File: config.mk
export PLATFORM = asap7
export DESIGN_NAME = pong_game_ctrl
export DESIGN_NICKNAME = d
export VERILOG_FILES = /design/src/rtl/pong_game_ctrl.sv
export SDC_FILE = /design/constraint.sdc
export NUM_CORES = 1
export LEC_CHECK = 0
export BUFFER_PORTS_ARGS = -buffer_cell BUFx4_ASAP7_75t_R
export CORE_MARGIN = 1
export CORE_UTILIZATION = 45
export CORNER = TC
export DETAILED_ROUTE_END_ITERATION = 10
export PLACE_DENSITY = 0.66
export SYNTH_ARGS = -nofsm -noshare
export SYNTH_HDL_FRONTEND = slang
export SYNTH_SLANG_ARGS = --single-unit
File: constraint.sdc
# times in ps, capacitances in fF
create_clock -name vga_clock_i -period 410 [get_ports vga_clock_i]
set_clock_uncertainty 10 [all_clocks]
set_input_delay 102.5 -clock vga_clock_i [delete_from_list [all_inputs] [get_ports vga_clock_i]]
set_output_delay 102.5 -clock vga_clock_i [all_outputs]
set_load 2 [all_outputs]
File: src/rtl/pong_game_ctrl.sv
// PONG game sequencer: game FSM, score/lives bookkeeping, frame timing and
// ball/paddle movement strobes. Every output comes straight from a flop.
module pong_game_ctrl #(
  parameter int LIVES_INIT       = 3,
  parameter int SCORE_W          = 10,
  parameter int SERVE_FRAMES     = 60,
  parameter int MISS_FRAMES      = 30,
  parameter int OVER_FRAMES      = 180,
  parameter int BALL_PERIOD_INIT = 20000,
  parameter int BALL_PERIOD_STEP = 2000,
  parameter int BALL_PERIOD_MIN  = 6000,
  parameter int SPEED_STEP       = 8,
  parameter int PADDLE_PERIOD    = 15000
) (
  input  logic               vga_clock_i,
  input  logic               reset_i,
  input  logic               end_of_frame_i,
  input  logic               button_left_i,
  input  logic               button_right_i,
  input  logic               hit_paddle_i,
  input  logic               miss_i,
  output logic               run_o,
  output logic               ball_reset_o,
  output logic               ball_tick_o,
  output logic               paddle_tick_o,
  output logic [SCORE_W-1:0] score_o,
  output logic [2:0]         lives_o,
  output logic               game_over_o,
  output logic [2:0]         state_o
);

  localparam int PW   = $clog2(BALL_PERIOD_INIT + 1);
  localparam int DW   = $clog2(PADDLE_PERIOD + 1);
  localparam int FMX0 = (SERVE_FRAMES > MISS_FRAMES) ? SERVE_FRAMES : MISS_FRAMES;
  localparam int FMAX = (FMX0 > OVER_FRAMES) ? FMX0 : OVER_FRAMES;
  localparam int FW   = $clog2(FMAX + 1);
  localparam int SW   = $clog2(SPEED_STEP + 1);

  localparam logic [PW-1:0]      P_INIT    = PW'(BALL_PERIOD_INIT);
  localparam logic [PW-1:0]      P_STEP    = PW'(BALL_PERIOD_STEP);
  localparam logic [PW-1:0]      P_MIN     = PW'(BALL_PERIOD_MIN);
  localparam logic [PW-1:0]      P_FLOOR   = PW'(BALL_PERIOD_MIN + BALL_PERIOD_STEP);
  localparam logic [DW-1:0]      PAD_LAST  = DW'(PADDLE_PERIOD - 1);
  localparam logic [SCORE_W-1:0] SCORE_MAX = '1;

  typedef enum logic [2:0] {
    IDLE  = 3'd0,
    SERVE = 3'd1,
    RUN   = 3'd2,
    MISS  = 3'd3,
    OVER  = 3'd4
  } state_t;

  state_t               state_q, state_d;
  logic [FW-1:0]        frame_q, frame_d;
  logic [SCORE_W-1:0]   score_q, score_d;
  logic [2:0]           lives_q, lives_d;
  logic [PW-1:0]        period_q, period_d;
  logic [SW-1:0]        step_q, step_d;
  logic [PW-1:0]        ball_cnt_q, ball_cnt_d;
  logic [PW-1:0]        ball_lim_q, ball_lim_d;
  logic [DW-1:0]        pad_cnt_q, pad_cnt_d;
  logic                 ball_tick_q, ball_tick_d;
  logic                 pad_tick_q, pad_tick_d;
  logic                 run_q, ball_reset_q, game_over_q;
  logic                 btn_x_q, press_q;
  logic                 btn_x, run_stay, pad_stay, ball_wrap, pad_wrap;

  assign btn_x = button_left_i ^ button_right_i;

  always_comb begin
    state_d  = state_q;
    score_d  = score_q;
    lives_d  = lives_q;
    period_d = period_q;
    step_d   = step_q;
    case (state_q)
      IDLE: if (press_q) begin
        state_d  = SERVE;
        score_d  = '0;
        lives_d  = 3'(LIVES_INIT);
        period_d = P_INIT;
        step_d   = '0;
      end
      SERVE: if (end_of_frame_i && frame_q == FW'(SERVE_FRAMES - 1)) state_d = RUN;
      RUN: begin
        // A miss pre-empts a same-cycle paddle hit.
        if (miss_i) begin
          lives_d = lives_q - 3'd1;
          state_d = (lives_q == 3'd1) ? OVER : MISS;
        end else if (hit_paddle_i && score_q != SCORE_MAX) begin
          score_d = score_q + SCORE_W'(1);
          if (step_q == SW'(SPEED_STEP - 1)) begin
            step_d   = '0;
            period_d = (period_q >= P_FLOOR) ? period_q - P_STEP : P_MIN;
          end else begin
            step_d = step_q + SW'(1);
          end
        end
      end
      MISS: if (end_of_frame_i && frame_q == FW'(MISS_FRAMES - 1)) state_d = SERVE;
      OVER: if (end_of_frame_i && frame_q == FW'(OVER_FRAMES - 1)) state_d = IDLE;
      default: state_d = IDLE;
    endcase

    frame_d = frame_q;
    if (state_d != state_q) frame_d = '0;
    else if (end_of_frame_i && (state_q == SERVE || state_q == MISS || state_q == OVER))
      frame_d = frame_q + FW'(1);

    // Ball limit is latched at each wrap so a speed-up lands on the next interval.
    run_stay    = (state_q == RUN) && (state_d == RUN);
    ball_wrap   = (ball_cnt_q == ball_lim_q - PW'(1));
    ball_cnt_d  = (run_stay && !ball_wrap) ? ball_cnt_q + PW'(1) : '0;
    ball_tick_d = run_stay && ball_wrap;
    ball_lim_d  = (!run_stay || ball_wrap) ? period_q : ball_lim_q;

    pad_stay   = (state_q == SERVE || state_q == RUN) && (state_d == SERVE || state_d == RUN);
    pad_wrap   = (pad_cnt_q == PAD_LAST);
    pad_cnt_d  = (pad_stay && !pad_wrap) ? pad_cnt_q + DW'(1) : '0;
    pad_tick_d = pad_stay && pad_wrap;
  end

  always_ff @(posedge vga_clock_i or posedge reset_i) begin
    if (reset_i) begin
      state_q      <= IDLE;
      frame_q      <= '0;
      score_q      <= '0;
      lives_q      <= 3'(LIVES_INIT);
      period_q     <= P_INIT;
      step_q       <= '0;
      ball_cnt_q   <= '0;
      ball_lim_q   <= P_INIT;
      pad_cnt_q    <= '0;
      ball_tick_q  <= 1'b0;
      pad_tick_q   <= 1'b0;
      run_q        <= 1'b0;
      ball_reset_q <= 1'b1;
      game_over_q  <= 1'b0;
      btn_x_q      <= 1'b0;
      press_q      <= 1'b0;
    end else begin
      state_q      <= state_d;
      frame_q      <= frame_d;
      score_q      <= score_d;
      lives_q      <= lives_d;
      period_q     <= period_d;
      step_q       <= step_d;
      ball_cnt_q   <= ball_cnt_d;
      ball_lim_q   <= ball_lim_d;
      pad_cnt_q    <= pad_cnt_d;
      ball_tick_q  <= ball_tick_d;
      pad_tick_q   <= pad_tick_d;
      run_q        <= (state_d == RUN);
      ball_reset_q <= (state_d != RUN);
      game_over_q  <= (state_d == OVER);
      btn_x_q      <= btn_x;
      press_q      <= btn_x & ~btn_x_q;
    end
  end

  assign run_o         = run_q;
  assign ball_reset_o  = ball_reset_q;
  assign ball_tick_o   = ball_tick_q;
  assign paddle_tick_o = pad_tick_q;
  assign score_o       = score_q;
  assign lives_o       = lives_q;
  assign game_over_o   = game_over_q;
  assign state_o       = state_q;

endmodule

==> impl_metrics.py, run 1 <==
metrics = {
    "synthesis": {
        "synthTopCellsByCount": "DFFASRHQNx1, INVx1, OR3x1",
        "ys.flop_type": "DFFASRHQNx1",
        "yosysMostFrequentCell": "DFFASRHQNx1",
        "synth.distinct_cells": 38,
        "async_flop_share": 1.000,
        "yosys_warnings": 1,
        "synth_top_area_share": 0.4633,
        "avgSynthCellArea_um2": 0.1470,
        "yosysTopAreaCell": "DFFASRHQNx1",
        "ys_seq_area_frac": 0.4633,
        "ys_seq_elements": 85,
        "netlist_area_um2": 69.55,
        "synth_area_leaders": "DFFASRHQNx1, XNOR2x2, OR3x1, AND2x2, AND3x1",
        "syn_inst": 473,
    },
    "worst_hold_path": {
        "hold_path_depth": 1,
        "min_to": "ball_lim_q[14]",
        "hp-class": "register to register",
        "min_from": "ball_lim_q[14]",
    },
    "power": {
        "ir_worst_vdd_uv": 1466,
        "p_sw_frac": 0.3164,
        "clkPwrFrac": 0.370,
        "comb_power_share": 0.184,
        "p_per_area_nw_per_um2": 5269,
        "p_switching_uw": 134.4,
        "seqPwrFrac": 0.446,
        "p_leak_uw": 0.06570,
        "fin_total_pwr_uw": 424.8,
        "p_int_uw": 290.3,
    },
    "routing": {
        "drc": 0,
        "antenna_left": 0,
        "wl_um": 1149,
        "viasPerCell": 6.600,
        "num_vias": 4567,
        "wire_per_inst_um": 1.660,
        "drt_pass1_iterations": 3,
        "drtIter0Drc": 102,
    },
    "timing": {
        "tightest_slew_ps": 183.4,
        "max_freq_ghz": 2.607,
        "drv_slew": 0,
        "relSlewSlack": 0.4269,
        "period_needed_ps": 383.6,
        "setup_viol": 0,
        "hold_viol": 0,
        "fin_crit_sh": 0.9356,
        "rsz0062_at_grt": "no",
        "timing.final.ws_setup_ps": 26.42,
    },
    "setup_path": {
        "r2r_start": "state_o[0]",
        "timing.critical_path.slowest_cell_delay_ps": 90,
        "path_buf_inv": 1,
        "path_delay_family": "simple AND/OR/NAND/NOR gates",
        "cp_max_fo": 15,
        "cp.required_ps": 446,
        "path_class": "register to register",
        "r2r_end": "pad_cnt_q[12]",
        "slowest_stage": "DFFASRHQNx1",
        "path_depth": 7,
        "critPathLaunchType": "register",
        "path_cells": "INVx2 > NAND2x1 > OR5x1 > OA211x2 > XNOR2x1 > AND4x2 > AND4x1",
        "crit_path_end_kind": "register",
        "crit_arrival_ps": 420,
        "rrSetupSlack_ps": 26,
        "worstRegToRegCells": 7,
    },
    "floorplan": {
        "chipHeight_um": 14.43,
        "io_pins": 28,
        "die-area_um2": 208.3,
        "coreArea_um2": 150.2,
        "die_x_um": 14.43,
        "start_util": 0.4629,
        "num_rows": 45,
    },
    "place": {
        "dp_slack_ps": -2.881,
        "dp.cells": 677,
        "port_buffers": 27,
        "dpl.hpwl_um": 846.3,
        "gp_congestion": 0.5492,
        "post_dp_cell_area_um2": 78.83,
    },
    "layout": {
        "final_layout_size_suffix_gt1_frac": 0.2890,
        "area_growth_syn_to_layout_pct": 15.93,
        "diodes": 0,
        "nFillCells": 766,
        "final_cells": 692,
        "post-route-util": 0.5366,
        "multi_input_area_um2": 33.24,
        "nets": 605,
        "ff_latch_area_um2": 32.22,
        "final_area_um2": 80.63,
    },
    "cts": {
        "cts_tree": "done",
        "cts_hold_buf": 0,
        "cts_made_buffers": 9,
        "cts.path.max_buffers": 2,
        "post_cts_resized": 0,
        "clk-insertion-delay-late_ps": 65,
        "post-cts-setup-buffer-count": 0,
        "clock_sinks": 85,
        "clkTransAtPathRegs_ps": 24,
        "cts_max_level": 3,
        "clockRootBuffer": "BUFx4",
    },
    "run": {
        "maxCapViolCount": 0,
    },
    "global_route": {
        "grt_max_degree": 54,
        "grt-ovfl-total": 0,
        "grt_pass1_wl_um": 1911,
        "grt_pass1_vias": 4266,
        "grt_usage": 0.06969,
    },
    "outcome": {
        "status": "complete, no violations",
    },
}
## how the worst max path moves through the flow
stage / startpoint / to / slack, ps
floorplan: pad_cnt_q[0] / pad_cnt_q[13] / 22
global placement: end_of_frame_i / pad_cnt_q[12] / 4
detailed placement: end_of_frame_i / pad_cnt_q[12] / -3
CTS: pad_cnt_q[4] / pad_cnt_q[13] / 28
global route: game_over_o / pad_cnt_q[12] / 19
finish: state_o[0] / pad_cnt_q[12] / 26
## layer usage
| metal | part of all wire | GRT usage | wire, um | up-vias |
|---|---|---|---|---|
| M7 | 0 | 0 | 0 | - |
| M6 | 0 | 0 | 0 | 0 |
| M5 | 0.030 | 0.02711 | 35 | 0 |
| M4 | 0.059 | 0.01509 | 68 | 31 |
| M3 | 0.52 | 0.1423 | 592 | 167 |
| M2 | 0.39 | 0.1562 | 453 | 2586 |
| M1 | - | - | - | 1783 |
## placed cells by master, fill, tap and decap left out, types with 4 or more instances in the layout
cell type,instances
DFFASRHQNx1,85
TIEHIx1,85
INVx1,54
BUFx4,36
OR3x1,33
AND2x2,31
AND3x1,29
AO21x1,27
NAND2x1,22
OAI21x1,21
XNOR2x2,21
OA21x2,19
AOI21x1,18
BUFx3,18
AND4x1,15
OR4x1,12
OR2x2,12
NOR2x1,9
XOR2x2,9
OA211x2,6
OR5x1,4
AND3x2,4
## worst reg2reg max path: cells and delay by family (launching register included)
kind	cells	stage delay, ps
DFF	1	89
and+or+nand+nor	4	180
AOI/OAI and AO/OA	1	44
xor gates and xnor gates	1	15
buffers and inverters	1	27
## through the flow
stage          setup TNS (ps)  hold slack, ps
6_report                    0           50.67
5_1_grt                     0           51.96
4_1_cts                     0           50.49
3_5_place_dp           -4.148           51.37
3_3_place_gp                0           50.33
2_1_floorplan               0           48.06
## registers in the layout, summed over array words and instances, names as in the netlist
name           flops
step_q             4
pad_cnt_q         14
frame_q            8
run_o              1
period_q          11
ball_tick_o        1
score_o           10
ball_reset_o       1
ball_lim_q        11
paddle_tick_o      1
lives_o            3
ball_cnt_q        15
press_q            1
btn_x_q            1
state_o            2
game_over_o        1
## cell families after synthesis
family	Yosys count	share of synthesized area
simple gates	181	0.2455
compound gates	102	0.1608
flops	85	0.4633
buf+inv	73	0.05807
xor+xnor	31	0.07170
other cells	1	0.0006289
## area by class of cell
cell class | count | area share
Sequential cell | 85 | 0.3996
Tie cell | 85 | 0.04611
Clock buffer | 15 | 0.02224
Timing Repair Buffer | 46 | 0.05552
Inverter | 57 | 0.03165
Tap cell | 90 | 0.03255
Multi-Input combinational cell | 314 | 0.4123
## power by group through the flow
stage               clock network, uW  registers [uW]  logic, uW
floorplan                           0             194       63.8
CTS                               160             189       78.3
detailed placement                  0             195       78.0
global route                      169             190       82.3
finish                            157             189       78.2
global placement                    0             195       77.3
(Power assumes the default switching activity.)
==> run 2: changes to the inputs <==
--- a/config.mk
+++ b/config.mk
@@ -10,7 +10,9 @@
 export CORE_UTILIZATION = 45
 export CORNER = TC
 export DETAILED_ROUTE_END_ITERATION = 10
+export GPL_ROUTABILITY_DRIVEN = 0
 export PLACE_DENSITY = 0.66
+export RECOVER_POWER = 100
 export SYNTH_ARGS = -nofsm -noshare
 export SYNTH_HDL_FRONTEND = slang
 export SYNTH_SLANG_ARGS = --single-unit
==> run 2 against run 1 <==
  * Sequential power is essentially flat
  * Largest cell class unchanged
  * Non-clock buffer count did not move
  * Register-to-register slack lost 8 ps
  * Maximum frequency shrank 2.0%
  * Global-route usage did not move
  * First-iteration DRC count grew 6.9%
  * The flow now finishes with violations (max-capacitance violations, max-slew violations)
  * Clock power barely moved
  * Die area stayed put
  * Via count down 0.28%
  * Combinational power fell by 1%
  * Count of clock-buffer cells in the layout unchanged
  * Largest power group unchanged
  * Design area decreased by 0.33%
==> impl_metrics.py, run 2 (synthesis gave the netlist of run 1 again) <==
metrics = {
    "outcome": {
        "status": "finished with violations",
        "violations": "max-capacitance violations, max-slew violations",
    },
    "global_route": {
        "grt_pass1_vias": 4266,
        "grt-ovfl-total": 0,
        "grt_usage": 0.06969,
        "grt_max_degree": 54,
        "grt_pass1_wl_um": 1911,
    },
    "cts": {
        "cts_tree": "done",
        "post-cts-setup-buffer-count": 0,
        "clk-insertion-delay-late_ps": 65,
        "cts_hold_buf": 0,
        "clkTransAtPathRegs_ps": 24,
        "clockRootBuffer": "BUFx4",
        "cts.path.max_buffers": 2,
        "clock_sinks": 85,
        "cts_max_level": 3,
        "cts_made_buffers": 9,
        "post_cts_resized": 0,
    },
    "setup_path": {
        "crit_path_end_kind": "register",
        "timing.critical_path.slowest_cell_delay_ps": 78,
        "crit_arrival_ps": 429,
        "cp.required_ps": 448,
        "path_cells": "OR4x1 > OR4x1 > OA211x2 > NOR2x1 > AO21x1 > AO21x1 > AO22x2",
        "slowest_stage": "DFFASRHQNx1",
        "critPathLaunchType": "register",
        "path_class": "register to register",
        "cp_max_fo": 10,
    },
    "floorplan": {
        "die_x_um": 14.43,
        "coreArea_um2": 150.2,
        "num_rows": 45,
        "die-area_um2": 208.3,
        "start_util": 0.4629,
        "chipHeight_um": 14.43,
        "io_pins": 28,
    },
    "timing": {
        "max_freq_ghz": 2.555,
        "setup_viol": 0,
        "hold_viol": 0,
        "relSlewSlack": -0.5507,
        "drv_slew": 54,
        "period_needed_ps": 391.4,
        "rsz0062_at_grt": "no",
        "fin_crit_sh": 0.9546,
        "tightest_slew_ps": 496.2,
    },
    "routing": {
        "wirelength_m2_um": 460,
        "wl_um": 1143,
        "antenna_left": 0,
        "wl_m4_um": 59,
        "drc": 0,
        "wl_m3_um": 588,
        "wire_per_inst_um": 1.652,
        "viasPerCell": 6.581,
        "drtIter0Drc": 109,
        "drt_pass1_iterations": 3,
        "num_vias": 4554,
    },
    "layout": {
        "multi_input_area_um2": 33.17,
        "diodes": 0,
        "nets": 605,
        "top_register": "ball_cnt_q",
        "nFillCells": 774,
        "top_regs": "ball_cnt_q x15, pad_cnt_q x14",
        "final_cell_mix": "DFFASRHQNx1, TIEHIx1, INVx1, BUFx4, OR3x1",
        "post-route-util": 0.5349,
        "final_layout_size_suffix_gt1_frac": 0.2841,
        "largest_reg_flops": 15,
        "area_growth_syn_to_layout_pct": 15.55,
        "ff_latch_area_um2": 32.22,
        "final_cells": 692,
    },
    "power": {
        "p_per_area_nw_per_um2": 5276,
        "ir_worst_vdd_uv": 1423,
        "p_leak_uw": 0.06500,
    },
    "worst_hold_path": {
        "hp-class": "register to register",
    },
    "place": {
        "dpl.hpwl_um": 846.3,
        "port_buffers": 27,
        "dp.cells": 677,
    },
    "run": {
        "maxCapViolCount": 1,
    },
}
## run 2: changes by cell type in the layout (fill, tap and decap cells not counted)
cell,delta
BUFx6f,-1
INVx3,-1
INVx1,+1
OR4x1,+1
NOR2x1,+1
OR4x2,-1
NOR2x2,-1
BUFx2,+7
BUFx3,-6
## run 2: critical path, delay by kind of cell (launching register included)
kind / cells / cell delay (ps)
compound gates: 4 / 138
simple gates: 3 / 145
flops: 1 / 78
## run 2: per-layer routing
layer  share of wire  GRT usage
M5             0.031    0.02711
M3              0.51     0.1423
M2              0.40     0.1562
M6                 0          0
M4             0.052    0.01509
M7                 0          0
## run 2: metrics by stage
| step | worst slack [ps] | total power (uW) | setup TNS [ps] | hold slack, ps | instance area, um^2 |
|---|---|---|---|---|---|
| after floorplan | 21.94 | 257.3 | 0 | 48.06 | 73.24 |
| after global placement | 4.385 | 272.1 | 0 | 50.33 | 78.83 |
| after detailed placement | -2.881 | 272.7 | -4.148 | 51.37 | 78.83 |
| after CTS | 27.76 | 427.6 | 0 | 50.49 | 80.63 |
| after global routing | 13.60 | 440.7 | 0 | 51.96 | 80.37 |
| final | 18.60 | 424.0 | 0 | 50.51 | 80.37 |
## run 2: report_power, final
group	switching, uW	total (uW)	internal (uW)	leakage, uW
Combinational	41.8	77.3	35.4	0.0492
Sequential	14.0	190	176	0.0135
Clock	78.5	157	78.8	0.00223
## run 2: area by class of cell
| type | instances | area share |
|---|---|---|
| tie cells | 85 | 0.04626 |
| well taps | 90 | 0.03266 |
| repair buffers | 46 | 0.05370 |
| inverters | 57 | 0.03139 |
| flip-flops and latches | 85 | 0.4009 |
| multi-input cells | 314 | 0.4127 |
| clock buffers | 15 | 0.02231 |
## run 2: worst paths after layout
path | slack, ps | startpoint | cells after the start | endpoint
setup / recovery | 19 | score_o[1] | 7 | period_q[8]
hold / removal | 51 | ball_lim_q[14] | 1 | ball_lim_q[14]
setup reg to reg | 19 | score_o[1] | 7 | period_q[8]
hold reg to reg | 51 | ball_lim_q[14] | 1 | ball_lim_q[14]
max in group asynchronous | 44 | reset_i | 3 | frame_q[6]
min in group asynchronous | 157 | reset_i | 2 | period_q[6]
==> run 3: changes to the inputs <==
--- a/config.mk
+++ b/config.mk
@@ -6,12 +6,15 @@
 export NUM_CORES = 1
 export LEC_CHECK = 0
 export BUFFER_PORTS_ARGS = -buffer_cell BUFx4_ASAP7_75t_R
+export CELL_PAD_IN_SITES_DETAIL_PLACEMENT = 1
+export CELL_PAD_IN_SITES_GLOBAL_PLACEMENT = 1
+export CORE_ASPECT_RATIO = 1.75
 export CORE_MARGIN = 1
 export CORE_UTILIZATION = 45
 export CORNER = TC
 export DETAILED_ROUTE_END_ITERATION = 10
 export GPL_ROUTABILITY_DRIVEN = 0
-export PLACE_DENSITY = 0.66
+export PLACE_DENSITY_LB_ADDON = 0.1
 export RECOVER_POWER = 100
 export SYNTH_ARGS = -nofsm -noshare
 export SYNTH_HDL_FRONTEND = slang
==> run 3 against run 2 <==
  * The run still ends with max-capacitance violations, max-slew violations unresolved
  * Hold slack worse by 3.4 ps
  * Largest cell class unchanged
  * Register-to-register slack better by 8 ps
  * Count of clock-buffer cells in the layout is 3 lower
  * First-iteration DRC count is 39% lower
  * Sequential cell count stayed put
  * Global-route usage is 1.0 points higher
  * Highest routed layer unchanged
  * Core utilization is 0.37 points higher
  * Design area is 1.4% higher
  * Via count is 2.8% higher
==> impl_metrics.py, run 3 (synthesis gave the netlist of run 1 again) <==
metrics = {
    "routing": {
        "antenna_left": 0,
        "wire_per_inst_um": 1.798,
        "wirelength_m2_um": 434,
        "wl_m4_um": 58,
        "viasPerCell": 6.429,
        "drtIter0Drc": 66,
        "drt_pass1_iterations": 3,
        "drc": 0,
        "wl_m3_um": 789,
        "wl_um": 1309,
        "num_vias": 4680,
    },
    "floorplan": {
        "die-area_um2": 210.2,
        "start_util": 0.4595,
        "io_pins": 28,
        "chipHeight_um": 18.45,
        "die_x_um": 11.40,
        "coreArea_um2": 151.3,
        "num_rows": 60,
    },
    "setup_path": {
        "path_cells": "INVx1 > OR3x1 > OA211x2 > OAI21x1 > XNOR2x1 > AND4x2 > AND4x1",
        "cp_max_fo": 15,
        "crit_arrival_ps": 419,
        "crit_path_end_kind": "register",
        "slowest_stage": "DFFASRHQNx1",
        "cp.required_ps": 446,
        "critPathLaunchType": "register",
        "path_class": "register to register",
        "timing.critical_path.slowest_cell_delay_ps": 82,
    },
    "layout": {
        "final_cell_mix": "DFFASRHQNx1, TIEHIx1, INVx1, BUFx4, OR3x1",
        "final_cells": 728,
        "top_register": "ball_cnt_q",
        "final_area_um2": 81.52,
        "nets": 611,
        "diodes": 0,
        "largest_reg_flops": 15,
        "final_layout_size_suffix_gt1_frac": 0.2878,
        "top_regs": "ball_cnt_q x15, pad_cnt_q x14",
        "area_growth_syn_to_layout_pct": 17.21,
    },
    "timing": {
        "hold_viol": 0,
        "tightest_slew_ps": 474.1,
        "period_needed_ps": 383.1,
        "relSlewSlack": -0.4816,
        "rsz0062_at_grt": "no",
        "fin_crit_sh": 0.9343,
        "max_freq_ghz": 2.610,
        "drv_slew": 50,
        "setup_viol": 0,
    },
    "power": {
        "p_int_uw": 273.8,
        "comb_power_share": 0.195,
        "clkPwrFrac": 0.348,
        "p_switching_uw": 140.7,
        "p_sw_frac": 0.3394,
        "p_leak_uw": 0.06566,
        "p_per_area_nw_per_um2": 5086,
        "ir_worst_vdd_uv": 1616,
        "seqPwrFrac": 0.457,
    },
    "place": {
        "dp.cells": 713,
        "port_buffers": 27,
        "post_dp_cell_area_um2": 80.18,
        "dpl.hpwl_um": 1016,
    },
    "cts": {
        "post-cts-setup-buffer-count": 0,
        "clkTransAtPathRegs_ps": 27,
        "cts_hold_buf": 0,
        "cts.path.max_buffers": 2,
        "clockRootBuffer": "BUFx4",
        "cts_max_level": 3,
        "post_cts_resized": 0,
        "cts_tree": "done",
        "clk-insertion-delay-late_ps": 66,
        "cts_made_buffers": 9,
        "clock_sinks": 85,
    },
    "global_route": {
        "grt_pass1_wl_um": 2185,
        "grt_pass1_vias": 4755,
        "grt_max_degree": 50,
        "grt_usage": 0.08016,
        "grt-ovfl-total": 0,
    },
    "run": {
        "maxCapViolCount": 1,
    },
    "outcome": {
        "status": "finished with violations",
        "violations": "max-capacitance violations, max-slew violations",
    },
    "worst_hold_path": {
        "hp-class": "register to register",
    },
}
## run 3: per-stage QoR
step / setup slack [ps] / TNS [ps] / total power, uW / hold WS [ps] / util
3_3_place_gp: 2.937 / 0 / 274.4 / 50.37 / 0.5298
3_5_place_dp: -0.6508 / -0.9217 / 276.0 / 51.94 / 0.5298
4_1_cts: 28.46 / 0 / 418.4 / 48.01 / 0.5403
6_report: 26.93 / 0 / 414.6 / 47.06 / 0.5386
5_1_grt: 13.08 / 0 / 429.3 / 49.20 / 0.5386
2_1_floorplan: 21.94 / 0 / 257.3 / 48.06 / -
## run 3: layout make-up
type                       instances  area [um^2]
multi-input combinational        314        33.17
sequential                        85        32.22
clock buffer                      12        1.341
tie                               85        3.718
timing repair buffer              52        4.826
inverter                          57        2.493
clock inverter                     3       0.2479
tap                              120        3.499
fill                            1062        69.82
## run 3: routing by layer
layer / up-vias / GRT usage / part of all wire
M4: 27 / 0.01834 / 0.044
M6: 0 / 0 / 0
M2: 2704 / 0.1520 / 0.33
M3: 155 / 0.1933 / 0.60
M5: 0 / 0.01944 / 0.021
M1: 1794 / - / -
M7: - / 0 / 0
## run 3: power by group through the flow
stage                     Combinational [uW]  Clock [uW]  Sequential, uW
final                                   80.9         144             189
after floorplan                         63.8           0             194
after detailed placement                81.5           0             195
after CTS                               81.6         148             189
after global placement                  80.2           0             194
after global routing                    85.4         154             190
## run 3: critical path: cells and delay by family, from the launching register on
kind                   cells  cell delay, ps
AND/OR/NAND/NOR            3             147
XOR/XNOR                   1              26
AO/OA/AOI/OAI              2              58
flip-flops                 1              82
buffers and inverters      1              37
## run 3: worst paths after layout
| path | start | endpoint | slack [ps] | cells past startpoint |
|---|---|---|---|---|
| setup / recovery | game_over_o | pad_cnt_q[4] | 27 | 7 |
| hold / removal | btn_x_q | press_q | 47 | 1 |
| setup reg to reg | game_over_o | pad_cnt_q[4] | 27 | 7 |
| hold reg to reg | btn_x_q | press_q | 47 | 1 |
| max in group asynchronous | reset_i | ball_lim_q[4] | 51 | 3 |
| min in group asynchronous | reset_i | period_q[12] | 153 | 2 |
